### src/rtl/timer_irq_source.sv
// timer_irq_source: memory-mapped countdown timer feeding one CP0 HWInt line.
// Three word registers (CTRL, PRESET, COUNT) on a 2-bit word address.
// The timer raises irq when the preset count expires. Mode 01 reloads the
// count automatically; modes 00, 10 and 11 are one-shot.
//
// state  | meaning
// -------+-----------------------------------------------------------
// IDLE   | stopped; COUNT holds; waits for CTRL.EN
// LOAD   | COUNT <= PRESET
// CNT    | counting down; expiry sets irq_flag
// INT    | one cycle after expiry; one-shot clears EN, auto-reload reloads
module timer_irq_source #(
  parameter int CNT_W = 32
) (
  input  logic        clk,
  input  logic        rst,
  input  logic [1:0]  addr,
  input  logic        we,
  input  logic [31:0] din,
  output logic [31:0] dout,
  output logic        irq
);

  localparam logic [1:0] ST_IDLE = 2'd0;
  localparam logic [1:0] ST_LOAD = 2'd1;
  localparam logic [1:0] ST_CNT  = 2'd2;
  localparam logic [1:0] ST_INT  = 2'd3;

  localparam logic [1:0] ADDR_CTRL   = 2'd0;
  localparam logic [1:0] ADDR_PRESET = 2'd1;
  localparam logic [1:0] ADDR_COUNT  = 2'd2;

  logic [1:0]       state;
  logic [3:0]       ctrl;
  logic [CNT_W-1:0] preset;
  logic [CNT_W-1:0] count;
  logic             irq_flag;

  logic ctrl_wr;
  logic preset_wr;
  logic en;
  logic reload_mode;
  logic expire;

  assign ctrl_wr     = we && (addr == ADDR_CTRL);
  assign preset_wr   = we && (addr == ADDR_PRESET);
  assign en          = ctrl[0];
  // Only mode 01 reloads; the reserved modes fall back to one-shot.
  assign reload_mode = (ctrl[2:1] == 2'b01);
  // A count of 0 (PRESET=0) expires the same way as a count of 1.
  assign expire      = (state == ST_CNT) && en && (count <= CNT_W'(1));

  // CTRL register: a software write always beats the hardware EN clear.
  always_ff @(posedge clk or negedge rst) begin
    if (!rst) begin
      ctrl <= 4'b0;
    end else if (ctrl_wr) begin
      ctrl <= din[3:0];
    end else if ((state == ST_INT) && !reload_mode) begin
      ctrl[0] <= 1'b0;
    end
  end

  // PRESET register; a new value is only picked up at the next LOAD.
  always_ff @(posedge clk or negedge rst) begin
    if (!rst) begin
      preset <= '0;
    end else if (preset_wr) begin
      preset <= din[CNT_W-1:0];
    end
  end

  // Interrupt flag: a CTRL write clears it, even when expiry happens in the same cycle.
  always_ff @(posedge clk or negedge rst) begin
    if (!rst) begin
      irq_flag <= 1'b0;
    end else if (ctrl_wr) begin
      irq_flag <= 1'b0;
    end else if (expire) begin
      irq_flag <= 1'b1;
    end else if ((state == ST_INT) && reload_mode) begin
      irq_flag <= 1'b0;
    end
  end

  // Sequencer and down-counter.
  always_ff @(posedge clk or negedge rst) begin
    if (!rst) begin
      state <= ST_IDLE;
      count <= '0;
    end else begin
      case (state)
        ST_IDLE: begin
          if (en) state <= ST_LOAD;
        end
        ST_LOAD: begin
          count <= preset;
          state <= ST_CNT;
        end
        ST_CNT: begin
          if (!en) begin
            state <= ST_IDLE;
          end else if (count > CNT_W'(1)) begin
            count <= count - CNT_W'(1);
          end else begin
            count <= '0;
            state <= ST_INT;
          end
        end
        default: begin
          state <= reload_mode ? ST_LOAD : ST_IDLE;
        end
      endcase
    end
  end

  // Read mux; reads have no side effects.
  always_comb begin
    dout = 32'b0;
    case (addr)
      ADDR_CTRL:   dout = {28'b0, ctrl};
      ADDR_PRESET: dout = 32'(preset);
      ADDR_COUNT:  dout = 32'(count);
      default:     dout = 32'b0;
    endcase
  end

  assign irq = irq_flag & ctrl[3];

endmodule

### config.mk
export PLATFORM = asap7
export DESIGN_NAME = timer_irq_source
export DESIGN_NICKNAME = d
export VERILOG_FILES = /design/src/rtl/timer_irq_source.sv
export SDC_FILE = /design/constraint.sdc
export NUM_CORES = 1
export LEC_CHECK = 0
export BUFFER_PORTS_ARGS = -buffer_cell BUFx2_ASAP7_75t_R
export CORE_MARGIN = 0.75
export CORE_UTILIZATION = 30
export CORNER = BC
export CTS_CLUSTER_DIAMETER = 10
export CTS_CLUSTER_SIZE = 8
export DETAILED_ROUTE_END_ITERATION = 8
export RECOVER_POWER = 25
export SLEW_MARGIN = 25
export SYNTH_ARGS = -nofsm -noshare
export SYNTH_HDL_FRONTEND = slang
export SYNTH_SLANG_ARGS = --single-unit
### constraint.sdc
# times in ps, capacitances in fF
create_clock -name clk -period 650 [get_ports clk]
set_input_delay 65 -clock clk [delete_from_list [all_inputs] [get_ports clk]]
set_output_delay 65 -clock clk [all_outputs]
set_load 2 [all_outputs]
After elaboration in Yosys (flattened, before gate mapping)
Index checks and enable logic that the tools add are counted.
- register bits after elaboration: 71
- bits of input ports: 37
- word-level logic and storage cells: 47
- output and inout port bits: 33
- $lt $le $gt $ge: 2
- bitwise operators: 1
- reductions and logical operators: 14
- $add $sub $neg: 1
- muxes and demuxes: 14
- eq/ne operators: 9
- operators with widths (cell ; number):
    $pmux 32 s3 ; 1
    $mux 32 ; 2
    $pmux 32 s2 ; 1
    $gt 32x1->1 const B ; 1
    $le 32x1->1 const B ; 1
    $sub 32x1->32 const B ; 1
    $eq 2x1->1 const B ; 3
    $eq 2x2->1 const B ; 3
    $logic_and 1x1->1 ; 6
    $mux 1 ; 6
    $mux 2 ; 3
    $pmux 2 s3 ; 1
    $logic_not 2->1 ; 2
    $ne 2x2->1 const B ; 2
    $reduce_and 2->1 ; 2
    $reduce_bool 2->1 ; 2
    $ne 3x3->1 const B ; 1
    $reduce_bool 3->1 ; 1
    $and 1x1->1 ; 1
    $logic_not 1->1 ; 1

Depth between registers and ports, before layout
Gate-level depths: netlist of run 1.
- depth after elaboration: 5
- gate-level depth with buffers: 8
- mapped depth without buffers: 6

Worst setup path before layout of run 1
No wires, ideal clock.
- path type: input to output
- start: input addr[1]
- end: output dout[11]
- path slack: 386.7 ps
- path buffers: 2
- stages: 5
- arrival: 198.3 ps
- required time: 585.0 ps
- path through: BUFx2 INVx1 NAND2x1 BUFx2 OAI22x1
- word-level cells in the longest chain between the ends: 2
- elaborated cells between the ends (all ways): 4
- classes of those cells: 2 x eq/ne; 1 x mux; 1 x reduce/logical
- RTL lines (what ; line ; source):
    start, declared ; 17 ; input logic [1:0] addr,
    $eq 2x2->1 (tied with other cells) ; 120 ; case (addr)
    $pmux 32 s3 (*) ; 120 ;
    end, declared ; 20 ; output logic [31:0] dout,
Mark *: on every way between the ends. The rest lies on a longest branch, timed or not.

Worst setup path after layout of run 1
- start: register state[0]
- end: register count[5]
- word-level cells in the longest chain between the ends: 3
- elaborated cells between the ends (all ways): 6
- classes of those cells: 3 x eq/ne; 1 x mux; 2 x reduce/logical
- RTL lines (what ; line ; source):
    start, declared ; 33 ; logic [1:0] state;
    start signal, assigned ; 111 ; state <= reload_mode ? ST_LOAD : ST_IDLE;
    $eq 2x2->1 or $eq 2x1->1 (tied branches) ; 92 ; case (state)
    $ne 2x2->1 (no source line) or $reduce_bool 2->1 (tied branches) ; - ;
    $reduce_and 2->1 (no source line) ; - ;
    end signal, assigned ; 97 ; count <= preset;
    end signal, assigned ; 104 ; count <= count - CNT_W'(1);
    end, declared ; 36 ; logic [CNT_W-1:0] count;
Several ways; a longest one is shown, not always the timed one.
A chain may end at the register's enable or synchronous reset.

==> impl_results.md, run 1 <==
- Status: completed
- # rows: 55
- Vias after detailed routing: 5072
- Gr usage total: 7.117%
- CP max FO: 20
- Worst setup SP type: flip-flop
- Initial DRC Count: roughly 150
- I/O pin cnt: 70
- Placed inst area: 74.56 sq um
- Worst-path clk slew: ~16 ps
- Drt pass-1 iters: 3
- Hold Crit Class: input pin to async pin
- Wire per inst: 2.255 um
- Clock Latency Late Sink: 48 ps
- Fmax: around 3.0 GHz
- Final hold viol count: 0
- Skew final: 3.016 ps
- Area Growth Syn to Fin: 14.33%
- Setup TNS: 0 ps
- CTS H-tree lvls: 3
- Largest family of logic cells by synthesized area: compound AO/OA/AOI/OAI gates
- Post-synthesis adder-cell area fraction: 0%
- Post-synthesis xor/xnor area fraction: 0.2403%
- Pin count of the biggest net entering global routing: roughly 70
- Die W: 16.42 um
- Post-Syn Instances: roughly 470
- Die Height: 16.42 um
- Post-DP HPWL: approximately 1.1 mm
- Inserted Clock Buffers: 9
- Fin nets: 615
- CTS Sinks: 71
- Slew Viols, Final: 0
- RSZ-0062 raised after global routing: no
- Core Box Area: 221.3 sq um
- Pre-CTS setup slack: 316.0 ps
- DIE AREA: roughly 270 sq um
- Commonest non-fill, non-tap cell in the layout: BUFx2
- Core Util, Final: 34.48%
- Synth Warn #: 1
- Ant. Diodes: 0
- Vias in the first global route: 4597
- Drt via density: 7.340
- Syn Std Cell Area: 66.75 sq um
- Least-Margin Pin Slew: 224.8 ps
- Post-synthesis simple-gate area fraction: 21.08%
- First-pass GRT wire length: approximately 2.4 mm
- Mean Syn Cell Area: around 0.14 sq um
- CTS tree: done
- Commonest cells after routing, fill and taps aside: BUFx2 (74), DFFASRHQNx1 (71), TIEHIx1 (71)
- Max rail drop VDD: 2241 uV
- Global route overflow: 0
- Final period utilization: between 50% and 60%
- Minimum clock period: 337.6 ps
- #FFs+latches synth: 71
- FILL cells: about 1100
- Routed Antenna Nets: 0
- Rel. slew slack: between 20 and 30%
- Clock Tree Buf Depth: 2
- Yosys cell types: 34
- CTS resizes: 0
- Post-CTS Setup Inserts: 0
- Worst EP required: 693 ps
- DRT Wirelength: 1.558 mm
- Power, Total: 807.8 uW
- P per Cell Area: around 11000 nW/um^2
- Drt drc: 0
- Initial cell density of the core: between 30% and 40%
- P_leak: 33.61 nW
- Cell area after layout: 76.31 sq um
- CP endpoint kind: flip-flop
- Crit Path Class: flip-flop to flip-flop
- Placer congestion estimate: ~0.56
- CTS root buffer: BUFx4
- Crit path DAT: 381 ps
- Ratio of cells with drive above 1 in the final layout: 26.33%
- Final WS setup: 312.4 ps
- Register area share after synthesis: 40.32%
- Complex-gate fraction of the synthesized area: 31.15%
- Hold buffers post-CTS: 0
- IO Port Bufs: 69
- Final setup viols: 0
- MaxCap Viol Count: 0
[sequential cells by signal, indices dropped and copies added (netlist names)]
signal,cells
ctrl,4
state,2
preset,32
count,32
irq_flag,1
[synth_stat cells]
cell         number  area share, %
AO21x1           59            7.7
TIEHIx1           1          0.066
AND5x2            1           0.44
INVx1            25            1.6
NAND2x1          33            4.3
AO32x1           10            1.7
AND5x1            7            1.2
NAND3x1           1           0.24
OA222x2           1           0.26
AOI21x1          17            3.0
OR4x1             1           0.15
NOR2x1           42            5.5
AND4x2            1           0.17
OA211x2           6            1.0
XOR2x2            1           0.24
DFFASRHQNx1      71             40
OAI22x1          43            9.4
OA21x2           17            2.6
AOI211x1          1           0.26
BUFx2            42            4.6
AO222x2           1           0.26
AND2x2           19            2.5
AO31x2            4            1.4
OA22x2           11            2.4
OR2x2             1           0.13
AND3x1           22            2.9
NOR2x2            1           0.22
BUFx3             2           0.26
AO221x1           1           0.22
OAI21x1           3           0.52
BUFx6f            3           0.66
OA31x2            1           0.33
OR3x1             3           0.39
AND4x1           19            2.9
[metal layers]
layer / wire length, um / global-route usage, %
M7: 0 / 0
M6: 0 / 0
M5: 43 / 2.171
M4: 168 / 2.489
M3: 719 / 13.09
M2: 626 / 17.32
[final timing paths]
| path | endpoint | start | slack [ps] | cells past startpoint |
|---|---|---|---|---|
| hold / removal | preset[25]$_DFFE_PN0P_ | rst | 20 | 1 |
| setup / recovery | count[5]$_DFFE_PN0P_ | state[0]$_DFFE_PN0P_ | 312 | 6 |
| max in group asynchronous | count[9]$_DFFE_PN0P_ | rst | 552 | 2 |
| min in group clk | preset[16]$_DFFE_PN0P_ | din[16] | 28 | 2 |
| setup reg to reg | count[5]$_DFFE_PN0P_ | state[0]$_DFFE_PN0P_ | 312 | 6 |
| hold reg to reg | count[31]$_DFFE_PN0P_ | preset[31]$_DFFE_PN0P_ | 48 | 1 |
[cells by family (layout without fill, tap and decap cells)]
kind of cell / count (synthesis) / in the layout
AND/OR/NAND/NOR: 151 / 151
AO/OA/AOI/OAI: 175 / 175
XOR/XNOR: 1 / 1
other: 1 / 71
flip-flops: 71 / 71
buffers and inverters: 72 / 112
[where the power goes]
part	leakage, nW	switching (mW)	internal, mW
clock network	1.27	0.0550	0.0594
registers	8.24	0.108	0.226
logic	24.1	0.182	0.178
total	33.6	0.345	0.463
[worst max-delay path: stages, from the launching register on]
cell         delay, ps
DFFASRHQNx1         59
INVx1               23
NAND2x1             61
AND2x2              53
INVx1               66
AND2x2              35
AO222x2             29
[per-stage QoR]
stage / instances / hold WS (ps)
final: 691 / 20.13
after global routing: 691 / 18.20
after CTS: 689 / 26.81
after detailed placement: 675 / 46.70
after global placement: 675 / 46.00
after floorplan: 541 / 42.91
[cell type report]
class / instances / area [sq um] / area share, %
Tie cell: 71 / 3.106 / 4.070
Sequential cell: 71 / 26.91 / 35.27
Clock buffer: 14 / 1.604 / 2.102
Inverter: 25 / 1.094 / 1.433
Multi-Input combinational cell: 327 / 35.04 / 45.91
Timing Repair Buffer: 73 / 5.351 / 7.012
Tap cell: 110 / 3.208 / 4.203
Note: power is estimated with default switching activity, not from simulation.
==> run 2: changes to the inputs <==
Clock period 650 ps to 270 ps, I/O delays scaled along.
==> impl_results.md, run 2 (synthesized netlist as in run 1, its figures left out) <==
- Crit Path Class: flip-flop to flip-flop
- Instance count on the critical path: 5 (-1)
- Critical path endpoint: count[7]$_DFFE_PN0P_
- Final hold viol count: 0 (unchanged)
- MaxCap Viol Count: 0 (unchanged)
- Die Height: 16.42 um (unchanged)
- Worst EP required: 314 ps (-379 ps)
- Top Registers: count: 32 flops, preset: 32 flops, ctrl: 4 flops
- CTS tree: done
- DRT Wirelength: 1.636 mm (+5.0%)
- Placer congestion estimate: 0.5718 (+1.8%)
- Hold buffers post-CTS: 58 (+58)
- Clock Latency Late Sink: 49 ps (+2 ps)
- Routed Antenna Nets: 0 (unchanged)
- Global route overflow: 0 (unchanged)
- Slew Viols, Final: 0 (unchanged)
- Gr usage total: 7.653% (+0.54 points)
- Worst R2R Start: count[17]$_DFFE_PN0P_
- Largest stage delay, worst path: 55 ps (-11 ps)
- CP max FO: 26 (+30%)
- Hold Crit Class: input pin to flip-flop
- CTS root buffer: BUFx4
- Skew final: 3.408 ps (+0.3919 ps)
- Ant. Diodes: 0 (unchanged)
- Final WS setup: 37.61 ps (-274.8 ps)
- Pin count of the biggest net entering global routing: 62 (-14%)
- Clock Tree Buf Depth: 2 (unchanged)
- CTS H-tree lvls: 3 (unchanged)
- Final period utilization: 86.07% (+34 points)
- P per Cell Area: 24590 nW/um^2 (+130%)
- Commonest non-fill, non-tap cell in the layout: BUFx2
- CP top delay family: compound AO/OA/AOI/OAI gates
- RSZ-0062 raised after global routing: no
- CP Cell Sequence: AND4x1, AND4x1, AO31x2, OA31x2, OAI22x1
- Placed inst area: 77.68 sq um (+4.2%)
- CP endpoint kind: flip-flop
- R2r worst-path depth: 5 (-1)
- Die W: 16.42 um (unchanged)
- CP Buf/Inv Count: 0 (-2)
- Rel. slew slack: 24.08% (-5.7 points)
- Least-Margin Pin Slew: 242.9 ps (+18.19 ps)
- Commonest cells after routing, fill and taps aside: BUFx2 (131), DFFASRHQNx1 (71), TIEHIx1 (71)
- Area Growth Syn to Fin: 25.38%
- DIE AREA: 269.5 sq um (unchanged)
- Drt drc: 0 (unchanged)
- Worst-path clk slew: 19 ps (+3 ps)
- CP most frequent cell: AND4x1
- Wire per inst: 2.084 um (-7.6%)
- Minimum clock period: 232.4 ps (-105.2 ps)
- Fin nets: 707 (+15%)
- First-pass GRT wire length: 2.578 mm (+7.8%)
- Post-DP HPWL: 1.185 mm (+11%)
- Cell area after layout: 83.69 sq um (+9.7%)
- Initial cell density of the core: 30.16% (unchanged)
- Core Box Area: 221.3 sq um (unchanged)
- Hold Slack: 1.553 ps (-18.57 ps)
- Status: completed
- Core Util, Final: 37.81% (+3.3 points)
- Final setup viols: 0 (unchanged)
- I/O pin cnt: 70 (unchanged)
- Ratio of cells with drive above 1 in the final layout: 36.59% (+10 points)
- Pre-CTS setup slack: 39.59 ps (-276.4 ps)
- Vias in the first global route: 5029 (+9.4%)
- Initial DRC Count: 119 (-18%)
- CP max-delay cell: DFFASRHQNx1
- Setup TNS: 0 ps (unchanged)
- R2r endpoint: count[7]$_DFFE_PN0P_
- Inserted Clock Buffers: 9 (unchanged)
- P_leak: 39.08 nW (+16%)
- FILL cells: 1088 (+0.83%)
- IO Port Bufs: 69 (unchanged)
- CTS resizes: 0 (unchanged)
- Max rail drop VDD: 5645 uV (+150%)
- Vias after detailed routing: 5443 (+7.3%)
- Crit path DAT: 277 ps (-104 ps)
- # rows: 55 (unchanged)
- Reg-to-reg slack, setup: 38 ps (-275 ps)
- Post-CTS Setup Inserts: 0 (unchanged)
- Worst setup SP type: flip-flop
- Worst Setup SP: count[17]$_DFFE_PN0P_
- CTS Sinks: 71 (unchanged)
- Fmax: 4.303 GHz (+45%)
- Drt pass-1 iters: 4 (+1)
- Drt via density: 6.934 (-5.5%)
run 2: worst reg2reg max path: cells and delay by family (launching register included):
kind             cells  stage delay [ps]
AO/OA/AOI/OAI        3               95
flip-flops           1               55
AND/OR/NAND/NOR      2               78
run 2: power by group:
| group | total [mW] | switching [mW] | internal, mW | leakage [nW] |
|---|---|---|---|---|
| Combinational | 1.10 | 0.578 | 0.518 | 29.6 |
| Clock | 0.272 | 0.161 | 0.111 | 1.24 |
| Sequential | 0.690 | 0.148 | 0.542 | 8.24 |
| Total | 2.06 | 0.888 | 1.17 | 39.1 |
run 2: how the worst min path moves through the flow:
stage,from,endpoint,slack [ps],depth (start not counted)
global route,din[1],ctrl[1]$_DFFE_PN0P_,0.04,3
detailed placement,rst,preset[30]$_DFFE_PN0P_,31,1
global placement,rst,preset[30]$_DFFE_PN0P_,32,1
finish,din[1],ctrl[1]$_DFFE_PN0P_,2,3
CTS,din[0],ctrl[0]$_DFFE_PN0P_,0.05,3
floorplan,rst,count[0]$_DFFE_PN0P_,10,0
run 2: per-layer routing:
layer | routed length [um] | up-vias | share of wire (%) | GRT usage [%]
M1 | - | 2031 | - | -
M2 | 678 | 3041 | 41 | 18.66
M3 | 767 | 323 | 47 | 14.51
M4 | 151 | 48 | 9.2 | 2.474
M5 | 39 | 0 | 2.4 | 1.940
M6 | 0 | 0 | 0 | 0
M7 | 0 | - | 0 | 0
run 2: layout make-up:
| class | count | area [sq um] | area share, % |
|---|---|---|---|
| flip-flops and latches | 71 | 26.91 | 32.16 |
| inverters | 25 | 1.094 | 1.307 |
| well taps | 110 | 3.208 | 3.833 |
| repair buffers | 165 | 12.70 | 15.17 |
| clock buffers | 10 | 1.094 | 1.307 |
| multi-input cells | 327 | 35.04 | 41.86 |
| tie cells | 71 | 3.106 | 3.711 |
| clock inverters | 6 | 0.5395 | 0.6446 |
run 2: per-stage QoR:
stage,total power [mW],instances
after floorplan,1.580,541
after CTS,2.060,782
after global routing,2.132,785
after global placement,1.763,708
final,2.058,785
after detailed placement,1.771,708
==> run 3: changes to the inputs <==
--- a/config.mk
+++ b/config.mk
@@ -7,5 +7,4 @@
 export LEC_CHECK = 0
 export BUFFER_PORTS_ARGS = -buffer_cell BUFx2_ASAP7_75t_R
-export CORE_MARGIN = 0.75
 export CORE_UTILIZATION = 30
 export CORNER = BC
==> constraint.sdc (replaced) <==
# times in ps, capacitances in fF
create_clock -name clk -period 270 [get_ports clk]
set_input_delay 27 -clock clk [delete_from_list [all_inputs] [get_ports clk]]
set_output_delay 27 -clock clk [all_outputs]
set_load 5 [all_outputs]
==> impl_results.md, run 3 (synthesized netlist as in run 1, its figures left out) <==
- Status: completed
- Worst setup SP type: flip-flop
- Cell area after layout: 83.76 sq um (about the same)
- Initial DRC Count: 99 (-17%)
- CTS Sinks: 71 (unchanged)
- CP max FO: 26 (unchanged)
- CTS tree: done
- Ant. Diodes: 0 (unchanged)
- Pre-CTS setup slack: 38.56 ps (-1.034 ps)
- Comb pwr share: 53.0% (-0.3 points)
- Clock Tree Buf Depth: 2 (unchanged)
- Minimum clock period: 235.6 ps (+3.179 ps)
- Initial cell density of the core: 30.83% (+0.67 points)
- Final setup viols: 0 (unchanged)
- Wire per inst: 2.103 um (+0.89%)
- Power Internal: 1.229 mW (+5.0%)
- Drt pass-1 iters: 4 (unchanged)
- Placed inst area: 77.54 sq um (-0.19%)
- Clock Latency Late Sink: 48 ps (about the same)
- Register Area: 26.91 sq um (unchanged)
- Global route overflow: 0 (unchanged)
- Vias after detailed routing: 5413 (-0.55%)
- Sw Ratio: 42.64% (-0.50 points)
- DIE AREA: 286.2 sq um (+6.2%)
- Reg power frac: 32.1% (-1.4 points)
- I/O pin cnt: 70 (unchanged)
- Hold Slack: 2.396 ps (+0.8437 ps)
- Routed Antenna Nets: 0 (unchanged)
- CTS root buffer: BUFx4
- Worst EP required: 312 ps (-2 ps)
- DRT Wirelength: 1.640 mm (+0.24%)
- Ratio of cells with drive above 1 in the final layout: 36.31% (-0.28 points)
- Die W: 16.92 um (+3.0%)
- Rel. slew slack: 58.66% (+35 points)
- Vias in the first global route: 4987 (-0.84%)
- CTS resizes: 0 (unchanged)
- Drt drc: 0 (unchanged)
- Layout Cells excl Fill: 780 (-0.64%)
- Power share of the clock group: 14.9% (+1.7 points)
- FILL cells: 1077 (-1.0%)
- Top Registers: count: 32 flops, preset: 32 flops, ctrl: 4 flops
- First-pass GRT wire length: 2.537 mm (-1.6%)
- Psw: 913.6 uW (+2.9%)
- # rows: 54 (-1.8%)
- Max rail drop VDD: 5264 uV (-6.8%)
- Final period utilization: 87.25% (+1.2 points)
- CTS H-tree lvls: 3 (unchanged)
- Crit path DAT: 278 ps (about the same)
- Skew final: 2.804 ps (-0.6045 ps)
- M4 Wirelength: 173 um (+15%)
- Commonest non-fill, non-tap cell in the layout: BUFx2
- Pin count of the biggest net entering global routing: 38 (-39%)
- Drt via density: 6.940 (about the same)
- Setup TNS: 0 ps (unchanged)
- CP endpoint kind: flip-flop
- Slew Viols, Final: 0 (unchanged)
- IO Port Bufs: 69 (unchanged)
- Hold Crit Class: input pin to flip-flop
- Least-Margin Pin Slew: 132.3 ps (-110.7 ps)
- Final WS setup: 34.43 ps (-3.179 ps)
- DP Cell Count: 705 (-0.42%)
- DR WL M3: 755 um (-1.6%)
- MaxCap Viol Count: 0 (unchanged)
- Die Height: 16.92 um (+3.0%)
- Crit Path Class: flip-flop to flip-flop
- Fmax: 4.245 GHz (-1.3%)
- Worst-path clk slew: 18 ps (-2 ps)
- RSZ-0062 raised after global routing: no
- Final hold viol count: 0 (unchanged)
- Gr usage total: 7.016% (-0.64 points)
- Fin nets: 704 (-0.42%)
- Inserted Clock Buffers: 9 (unchanged)
- Commonest cells after routing, fill and taps aside: BUFx2 (129), DFFASRHQNx1 (71), TIEHIx1 (71)
- Area Growth Syn to Fin: 25.49% (about the same)
- Core Box Area: 216.5 sq um (-2.2%)
- Placer congestion estimate: 0.5515 (-3.6%)
- Multi-input gate area: 35.04 sq um (unchanged)
- P per Cell Area: 25580 nW/um^2 (+4.0%)
- P_leak: 39.28 nW (+0.52%)
- M2 WL: 674 um (-0.59%)
- Post-DP HPWL: 1.198 mm (+1.1%)
-- run 3: repair_timing --
action / in CTS / in global routing
hold endpoints to repair: 38 / 14
setup buffers: 0 / 0
hold buffers: 45 / 14
setup endpoints to repair: 0 / 0
-- run 3: worst max-delay path: stages (launching register included) --
cell	delay, ps
DFFASRHQNx1	56
AND4x1	44
AND4x1	33
AO31x2	46
OA21x2	30
OAI22x1	9
-- run 3: power by group through the flow --
| stage | Combinational (mW) | Sequential [mW] | Clock, mW |
|---|---|---|---|
| after detailed placement | 1.11 | 0.698 | 0 |
| after global placement | 1.11 | 0.695 | 0 |
| final | 1.13 | 0.689 | 0.319 |
| after global routing | 1.18 | 0.698 | 0.335 |
| after CTS | 1.13 | 0.688 | 0.324 |
| after floorplan | 0.951 | 0.667 | 0 |
-- run 3: final timing paths --
check | startpoint | cells past startpoint | endpoint | slack [ps]
max in group asynchronous | rst | 3 | count[5]$_DFFE_PN0P_ | 167
worst max-delay path | count[17]$_DFFE_PN0P_ | 5 | count[12]$_DFFE_PN0P_ | 34
worst min-delay path | din[20] | 3 | preset[20]$_DFFE_PN0P_ | 2
min in group asynchronous | rst | 2 | preset[30]$_DFFE_PN0P_ | 7
worst max register to register | count[17]$_DFFE_PN0P_ | 5 | count[12]$_DFFE_PN0P_ | 34
worst min register to register | preset[31]$_DFFE_PN0P_ | 1 | count[31]$_DFFE_PN0P_ | 45
-- run 3: layer usage --
| metal | vias up | share of wire [%] | GRT usage (%) |
|---|---|---|---|
| M7 | - | 0 | 0 |
| M6 | 0 | 0 | 0 |
| M5 | 0 | 2.2 | 1.658 |
| M4 | 47 | 11 | 2.843 |
| M3 | 326 | 46 | 13.01 |
| M2 | 3015 | 41 | 16.94 |
| M1 | 2025 | - | - |
-- run 3: per-stage QoR --
| stage | util [%] | total power, mW |
|---|---|---|
| floorplan | - | 1.618 |
| CTS | 38.25 | 2.141 |
| finish | 38.69 | 2.143 |
| global placement | 35.81 | 1.801 |
| detailed placement | 35.81 | 1.809 |
| global route | 38.69 | 2.215 |
-- run 3: layout make-up --
type | count | share of cell area, %
clock inverter | 3 | 0.3133
multi-input combinational | 327 | 41.83
tap | 108 | 3.760
sequential | 71 | 32.13
timing repair buffer | 162 | 14.88
inverter | 25 | 1.305
tie | 71 | 3.708
clock buffer | 13 | 2.071
